[config.mk]
export PLATFORM = asap7
export DESIGN_NAME = line_mem_arbiter
export DESIGN_NICKNAME = d
export VERILOG_FILES = /design/src/rtl/line_mem_arbiter.sv
export SDC_FILE = /design/constraint.sdc
export NUM_CORES = 1
export LEC_CHECK = 0
export BUFFER_PORTS_ARGS = -buffer_cell BUFx3_ASAP7_75t_R
export CORE_UTILIZATION = 31
export CORNER = TC
export CTS_BUF_LIST = BUFx16f_ASAP7_75t_R
export DETAILED_ROUTE_END_ITERATION = 8
export MAX_ROUTING_LAYER = M5
export PLACE_DENSITY = 0.78
export SLEW_MARGIN = 30
export SYNTH_ARGS = -nofsm -noshare
export SYNTH_HDL_FRONTEND = slang
export SYNTH_SLANG_ARGS = --single-unit
[constraint.sdc]
# times in ps, capacitances in fF
create_clock -name i_clk -period 211 [get_ports i_clk]
set_input_delay 0 -clock i_clk [delete_from_list [all_inputs] [get_ports i_clk]]
set_output_delay 0 -clock i_clk [all_outputs]
set_load 2 [all_outputs]
[src/rtl/line_mem_arbiter.sv]
// Arbiter sharing the single-port line memory between core load/store and host readout.
// Optional perf counters are enabled by defining LINE_MEM_ARB_PERF_EN.
module line_mem_arbiter #(
    parameter int ADDR_WIDTH   = 8,
    parameter int DATA_WIDTH   = 32,
    parameter int STARVE_LIMIT = 4
) (
    input  logic                  i_clk,
    input  logic                  i_rst,
    input  logic                  i_core_re,
    input  logic                  i_core_we,
    input  logic [ADDR_WIDTH-1:0] i_core_addr,
    input  logic [DATA_WIDTH-1:0] i_core_wr_data,
    output logic                  o_core_stall,
    output logic [DATA_WIDTH-1:0] o_core_rd_data,
    output logic                  o_core_rd_vld,
    input  logic                  i_host_req,
    input  logic [ADDR_WIDTH-1:0] i_host_addr,
    output logic                  o_host_gnt,
    output logic [DATA_WIDTH-1:0] o_host_rd_data,
    output logic                  o_host_rd_vld,
    output logic                  o_mem_re,
    output logic                  o_mem_we,
    output logic [ADDR_WIDTH-1:0] o_mem_addr,
    output logic [DATA_WIDTH-1:0] o_mem_wr_data,
    input  logic [DATA_WIDTH-1:0] i_mem_rd_data,
`ifdef LINE_MEM_ARB_PERF_EN
    output logic [15:0]           o_conflict_cnt,
    output logic [15:0]           o_force_cnt,
`endif
    output logic                  o_err
);

    // Handshake: a request is accepted in the cycle it is presented and granted
    // (core: ~o_core_stall, host: o_host_gnt); refused requests are re-presented
    // unchanged. Read data is valid for exactly one cycle, one cycle after the grant.

    localparam logic [3:0] LIMIT = 4'(STARVE_LIMIT);

    logic       core_act;
    logic       force_host;
    logic       core_gnt;
    logic       host_gnt;
    logic [3:0] wait_cnt;
    logic       core_inflight;
    logic       host_inflight;

    assign core_act   = i_core_re | i_core_we;
    assign force_host = i_host_req & (wait_cnt == LIMIT);

    always_comb begin
        core_gnt      = 1'b0;
        host_gnt      = 1'b0;
        o_core_stall  = 1'b0;
        o_mem_re      = 1'b0;
        o_mem_we      = 1'b0;
        o_mem_addr    = '0;
        o_mem_wr_data = '0;
        if (force_host) begin
            host_gnt     = 1'b1;
            o_core_stall = core_act;
        end else if (core_act) begin
            core_gnt = 1'b1;
        end else if (i_host_req) begin
            host_gnt = 1'b1;
        end
        if (core_gnt) begin
            // A simultaneous load+store is flagged as an error and executed as a store.
            o_mem_we      = i_core_we;
            o_mem_re      = i_core_re & ~i_core_we;
            o_mem_addr    = i_core_addr;
            o_mem_wr_data = i_core_wr_data;
        end else if (host_gnt) begin
            o_mem_re   = 1'b1;
            o_mem_addr = i_host_addr;
        end
    end

    assign o_host_gnt = host_gnt;

    always_ff @(posedge i_clk or posedge i_rst) begin
        if (i_rst) begin
            wait_cnt      <= '0;
            core_inflight <= 1'b0;
            host_inflight <= 1'b0;
            o_err         <= 1'b0;
        end else begin
            core_inflight <= core_gnt & i_core_re & ~i_core_we;
            host_inflight <= host_gnt;
            if (host_gnt || !i_host_req) begin
                wait_cnt <= '0;
            end else if (wait_cnt != LIMIT) begin
                wait_cnt <= wait_cnt + 4'd1;
            end
            if (i_core_re && i_core_we) begin
                o_err <= 1'b1;
            end
        end
    end

    assign o_core_rd_vld  = core_inflight;
    assign o_host_rd_vld  = host_inflight;
    assign o_core_rd_data = core_inflight ? i_mem_rd_data : '0;
    assign o_host_rd_data = host_inflight ? i_mem_rd_data : '0;

`ifdef LINE_MEM_ARB_PERF_EN
    always_ff @(posedge i_clk or posedge i_rst) begin
        if (i_rst) begin
            o_conflict_cnt <= '0;
            o_force_cnt    <= '0;
        end else begin
            if (core_act && i_host_req && o_conflict_cnt != 16'hFFFF) begin
                o_conflict_cnt <= o_conflict_cnt + 16'd1;
            end
            if (force_host && o_force_cnt != 16'hFFFF) begin
                o_force_cnt <= o_force_cnt + 16'd1;
            end
        end
    end
`endif

endmodule

# ---- Yosys cells after proc, flatten, opt, wreduce, memory -nomap -nowiden
# Index checks and enable logic that the tools add are counted.
dict set report totals {
  reg_bits 7
  input_bits 85
  out_inout_bits 111
  wordCells 33
}
dict set report classes {
  add_sub_neg 1
  n_eq_ne 2
  muxes 16
  bitwise_logic 6
  reduce_logical 4
}
# operator n
set ops {}
lappend ops {{2-to-1 mux 32 bit} 3}
lappend ops {{2-to-1 mux 8 bit} 2}
lappend ops {{2-to-1 mux 1 bit} 9}
lappend ops {{2-to-1 mux 4 bit} 2}
lappend ops {{adder 4 x 1 -> 4 bit (second input constant)} 1}
lappend ops {{AND 1 bit} 4}
lappend ops {{== test 4 x 3 -> 1 bit (second input constant)} 1}
lappend ops {{!= test 4 x 3 -> 1 bit (second input constant)} 1}
lappend ops {{nonzero test 2 bit} 1}
lappend ops {{logical AND 1 bit} 1}
lappend ops {{zero test 1 bit} 1}
lappend ops {{logical OR 1 bit} 1}
lappend ops {{inverter 1 bit} 1}
lappend ops {{OR 1 bit} 1}

# ---- Logic depth before layout (Yosys ltp)
# Gate-level depths: netlist of the first run.
dict set report depth {
  word_depth 5
  mapped_depth 4
  ltp_nobuf 3
}

# ---- Least setup slack after synthesis of the first run
# Ideal clock, no wire load.
dict set report synth_path {
  path_type {register to register}
  from {register wait_cnt[1]}
  to {register wait_cnt[0]}
  setup_time_ps 18.7
  arrival_time_ps 184.3
  setup_slack_ps 8.0
  path_stages_with_launch 5
  n_path_buf 1
  synth_period_minus_slack_ps 203.0
  cell_sequence {DFFASRHQNx1 NAND2x1 OA31x2 BUFx3 AND2x2}
}
dict set report synth_via {
  elab_chain_len 5
}
# element line_no
set synth_rtl {}
lappend synth_rtl {{from (decl)} 44} ;# logic [3:0] wait_cnt;
lappend synth_rtl {{from (signal assigned)} 93} ;# wait_cnt <= wait_cnt + 4'd1;
lappend synth_rtl {{== test 4 x 3 -> 1 bit} 49} ;# assign force_host = i_host_req & (wait_cnt == LIMIT);
lappend synth_rtl {{AND 1 bit} 49}
lappend synth_rtl {{2-to-1 mux 1 bit} 59} ;# if (force_host) begin
lappend synth_rtl {{logical OR 1 bit} 90} ;# if (host_gnt || !i_host_req) begin
lappend synth_rtl {{2-to-1 mux 4 bit or nonzero test 2 bit (tied branches)} n/a}
# Parallel ways exist; a longest one is shown, timed or not.
# A chain may end at the register's enable or synchronous reset.

# ---- Worst setup path after layout of the first run
dict set report layout_path {
  from {register wait_cnt[1]}
  to {output o_mem_wr_data[25]}
}
dict set report layout_via {
  elab_chain_len 4
}
# element line_no
set layout_rtl {}
lappend layout_rtl {{== test 4 x 3 -> 1 bit} 49}
lappend layout_rtl {{AND 1 bit} 49}
lappend layout_rtl {{2-to-1 mux 1 bit} 59}
lappend layout_rtl {{2-to-1 mux 32 bit} 67} ;# if (core_gnt) begin
lappend layout_rtl {{to (decl)} 25} ;# output logic [DATA_WIDTH-1:0] o_mem_wr_data,
# Every way passes these cells.

==> results.cfg, run 1 <==
[run_status]
outcome = finished, violations left
violations = negative setup slack

[timing]
rsz0062_at_grt = yes
fin_crit_ps = 236
setup_viol = 42
hold_slack_ps = 4.05
finalHoldViolCount = 0
drv_slew = 0
max_slew.worst_pin.slew_ps = 68.0
max_freq_mhz = 4230
finalCritPeriodShare = 1.12
fin_skew_ps = 0.872
max_slew_margin = 0.787
setup_ws_ps = -25.2

[clocking]
cts_tree = done
cts_num_sinks = 7
numCtsBuffers = 3
cts_buffer_depth = 2
htreeDepth = 1
clkTransAtPathRegs_ps = 7
root_buffer = BUFx16f
clk_latency_ps = 34

[setup_path]
rr_worst_depth = 4
critical_path_class = flop to output pin
slowest_delay_ps = 69
worstPathCellList = NAND2x1 > OA31x2 > BUFx6f > AND2x2 > BUFx3
cp_num_buf_inv = 2
crit_arrival_ps = 236
crit_slowest_cell = DFFASRHQNx1
r2r-end = wait_cnt[3]
rr_startpoint = wait_cnt[0]
worstSetupStartpointType = flop
path_delay_family = flip-flops
r2r_slack_ps = 6
required_ps = 211
end_kind = output pin
crit_fanout = 11

[pwr]
peakVddDrop_uv = 3210
leakage_nw = 45.2
power_density_nw_per_um2 = 8530
finalPower_uw = 320

[finish]
layout.cells.non_filler = 418
area_growth_pct = 139
num_antenna_cells = 0
final_common_cell = BUFx3
layout_common_cells = BUFx3, AND2x2, BUFx6f
drive_gt1_frac = 0.883
final_area_um2 = 37.5
nets = 452

[floorplanning]
dieWidth_um = 9.12
num_io_pins = 196
die_h_um = 9.12
coreArea_um2 = 49.7
start_util = 0.316
die-area_um2 = 83.1
rows = 26

[synth]
seq_area_frac_synth = 0.169
synth_cell_types = 18
avgSynthCellArea_um2 = 0.103
syn_inst = 153
ys_seq_elements = 7
synth_xor_xnor_area_share = 0.0204
synth_compound_area_frac = 0.101
synth_warnings = 1
yosys.area_share.simple = 0.626
synth_comb_area_leader = simple AND/OR/NAND/NOR gates
syn-cell-area_um2 = 15.7
synthAdderAreaFrac = 0

[hold_path]
hp-class = input pin to flop
hold_start = i_core_re
hold_depth = 3
whs_endpoint = o_core_rd_vld

[global_routing]
grt_pass1_vias = 2204
grt_max_degree = 34
grt.total_usage = 0.127
grt_pass1_wl_um = 1010
grt_use_m3 = 0.177
busiest_layer = M2
use_m2 = 0.178
overflow = 0
grtUsagem4 = 0.0581

[flow_run]
cap_violations = 0

[drt]
final_antenna_net_count = 0
finalWirelength_um = 694
drc = 0
drt_pass1_iterations = 2
via_count = 2244
drt-wirelength-per-cell_um = 1.66
vias_per_cell = 5.37
dr.first_iter.drc_count = 20

[placement]
port_buffers = 195
place_area_um2 = 34.4
placed_cells = 402
place_ws_ps = -3.63
dp_hpwl_um = 600
gp_congestion = 0.604
==> power by group <==
group | switching [mW] | leakage, nW | total, mW | internal [mW]
sequential | 0.00145 | 1.12 | 0.0297 | 0.0283
clock | 0.0229 | 1.56 | 0.122 | 0.0987
combinational | 0.0615 | 42.5 | 0.168 | 0.107
==> worst max path at each step <==
stage | start | end | slack, ps | cells after the start
floorplan | wait_cnt[1] | wait_cnt[0] | 8 | 4
global placement | wait_cnt[1] | o_mem_addr[6] | -0.6 | 4
detailed placement | wait_cnt[1] | o_mem_addr[1] | -4 | 4
CTS | wait_cnt[1] | o_mem_wr_data[30] | -24 | 5
global route | wait_cnt[0] | o_mem_wr_data[29] | -31 | 5
finish | wait_cnt[1] | o_mem_wr_data[25] | -25 | 5
==> synthesized netlist by cell type <==
cell         count  area (um2)
OR2x2            2       0.175
INVx1            6       0.262
NAND2x1          2       0.175
AO32x1          10        1.17
BUFx3            4       0.350
DFFASRHQNx1      7        2.65
TIEHIx1          1      0.0437
BUFx2            7       0.510
OR3x1            2       0.175
OAI21x1          1       0.117
AND5x1           1       0.117
AO21x1           1      0.0875
NOR2x1           2       0.175
OA31x2           1       0.219
XOR2x2           2       0.321
AND3x1           3       0.262
AND2x2         100        8.75
BUFx6f           1       0.146
==> cell families after synthesis <==
| logic type | after synthesis |
|---|---|
| buffers and inverters | 18 |
| flip-flops | 7 |
| other | 1 |
| AO/OA/AOI/OAI | 13 |
| XOR/XNOR | 2 |
| AND/OR/NAND/NOR | 112 |
==> tightest hold or removal path, cell delays in order <==
cell    delay (ps)
BUFx2           15
BUFx3           19
AND3x1          15
==> sequential cells by signal, indices dropped and copies added (netlist names) <==
name,flops
o_core_rd_vld,1
o_host_rd_vld,1
o_err,1
wait_cnt,4
==> final cells by class <==
cell class | count | area, um2
well taps | 52 | 1.52
multi-input cells | 128 | 11.9
flip-flops and latches | 7 | 2.65
fillers | 304 | 12.2
clock buffers | 3 | 0.962
repair buffers | 214 | 19.8
inverters | 6 | 0.262
clock inverters | 1 | 0.0437
tie cells | 7 | 0.306
==> through the flow <==
stage / TNS [ps] / utilization
2_1_floorplan: 0 / -
3_3_place_gp: -2.21 / 0.692
3_5_place_dp: -22.7 / 0.692
4_1_cts: -923 / 0.750
5_1_grt: -1148 / 0.755
6_report: -945 / 0.755
==> metal layers <==
layer	wire length [um]	vias up
M1	-	904
M2	206	993
M3	267	232
M4	117	115
M5	102	0
M6	0	0
M7	0	-
==> timing repair <==
item	CTS	global route
pin swaps	6	3
cloned	2	0
setup buffers	4	1
hold buffers	5	0
resized for setup	20	4
endpoints found under the hold margin	12	0
setup endpoints to repair	43	44
Power figures use the tool's default switching activity.
==> run 2: changes to the inputs <==
PLACE_DENSITY = unset   (was 0.78)
PLACE_DENSITY_LB_ADDON = 0.25   (was unset)
==> run 2 against run 1 <==
  * The run still ends with negative setup slack unresolved
  * Sequential share of layout area grew 0.17 points
  * Utilization shrank 1.8 points
  * Worst hold slack gained 3.7 ps
  * Largest cell class unchanged
==> results.cfg, run 2 (synthesis results as in run 1) <==
[timing]
max_slew_margin = 0.816
max_freq_mhz = 4230
fin_skew_ps = 1.14
drv_slew = 0
fin_crit_ps = 236
finalHoldViolCount = 0
max_slew.worst_pin.slew_ps = 59.0
setup_viol = 44
finalCritPeriodShare = 1.12
rsz0062_at_grt = yes
setup_tns_ps = -984
setup_ws_ps = -25.2

[drt]
drt_pass1_iterations = 3
drt-wirelength-per-cell_um = 1.70
final_antenna_net_count = 0
route.m4.wl_um = 111
dr_wl_m3_um = 280
vias_per_cell = 5.38
drc = 0
dr.first_iter.drc_count = 23
wl_m2_um = 215
via_count = 2248
finalWirelength_um = 710

[setup_path]
end_kind = output pin
critical_path_class = flop to output pin
crit_arrival_ps = 236
rr_worst_depth = 5
required_ps = 211
worstSetupStartpointType = flop
crit_fanout = 11

[placement]
gp_congestion = 0.631
place_ws_ps = -5.65
port_buffers = 195
dp_hpwl_um = 622

[clocking]
clkTransAtPathRegs_ps = 7
root_buffer = BUFx16f
cts_tree = done
numCtsBuffers = 3
htreeDepth = 1
clk_latency_ps = 34
cts_num_sinks = 7
cts_buffer_depth = 2

[finish]
final_common_cell = BUFx3
drive_gt1_frac = 0.883
num_antenna_cells = 0
area_growth_pct = 133
largest_register_ffs = 4
regMostFlops = wait_cnt
layout_common_cells = BUFx3, AND2x2, AO32x1
nets = 452
fin_util = 0.737

[global_routing]
grtUsagem4 = 0.0488
grt_pass1_wl_um = 1030
grt_use_m3 = 0.178
busiest_layer = M2
use_m2 = 0.189
grt_pass1_vias = 2217
grt_max_degree = 26
grt.total_usage = 0.130
overflow = 0

[pwr]
leakage_nw = 43.6
peakVddDrop_uv = 3270
power_density_nw_per_um2 = 8560

[flow_run]
cap_violations = 0

[floorplanning]
dieWidth_um = 9.12
rows = 26
num_io_pins = 196
die-area_um2 = 83.1
die_h_um = 9.12
start_util = 0.316
coreArea_um2 = 49.7

[hold_path]
hold_depth = 3
hp-class = input pin to flop

[run_status]
violations = negative setup slack
outcome = finished, violations left
==> run 2: through the flow <==
stage          hold WS, ps  std cells  instance area (um2)  total power, mW
5_1_grt               8.36        418                 36.6            0.322
4_1_cts               6.48        416                 36.4            0.313
3_5_place_dp          13.2        402                 34.4            0.186
3_3_place_gp          12.8        402                 34.4            0.185
6_report              7.72        418                 36.6            0.313
2_1_floorplan        -6.42        159                 16.0           0.0980
==> run 2: repair_timing <==
action                                  in CTS  in global routing
hold buffers                                 6                  0
gates cloned                                 1                  0
resized for setup                            3                  2
pin swaps                                    3                  0
endpoints found under the hold margin       12                  0
endpoints found under the setup margin      43                 45
setup buffers                                3                  2
==> run 2: per-layer routing <==
layer  share of wire  vias to the layer above
M1                 -                      904
M2              0.30                      994
M3              0.39                      235
M4              0.16                      115
M5              0.15                        0
M6                 0                        0
M7                 0                        -
==> run 2: path summary, 6_finish.rpt <==
check,start,to,slack [ps]
max reg2reg,wait_cnt[1],wait_cnt[3],-12
min,i_host_req,wait_cnt[3],8
max,wait_cnt[1],o_mem_addr[0],-25
max in group asynchronous,i_rst,wait_cnt[3],185
min in group asynchronous,i_rst,wait_cnt[1],11
min reg2reg,o_err,o_err,69
==> run 2: layout make-up <==
class | count | area (um2)
clock buffers | 3 | 0.962
clock inverters | 1 | 0.0437
fillers | 267 | 13.0
inverters | 6 | 0.262
multi-input cells | 128 | 11.9
flip-flops and latches | 7 | 2.65
well taps | 52 | 1.52
tie cells | 7 | 0.306
repair buffers | 214 | 19.0
==> run 2: where the power goes <==
part | total (mW) | switching [mW] | internal (mW)
logic | 0.162 | 0.0603 | 0.102
registers | 0.0297 | 0.00138 | 0.0283
clock network | 0.122 | 0.0229 | 0.0987
total | 0.313 | 0.0846 | 0.229
==> run 2: worst max-delay path: stages (launching register included) <==
cell and delay (ps):
DFFASRHQNx1 67, NAND2x1 18, OR3x1 37, BUFx6f 24, AO32x1 32, BUFx3 20
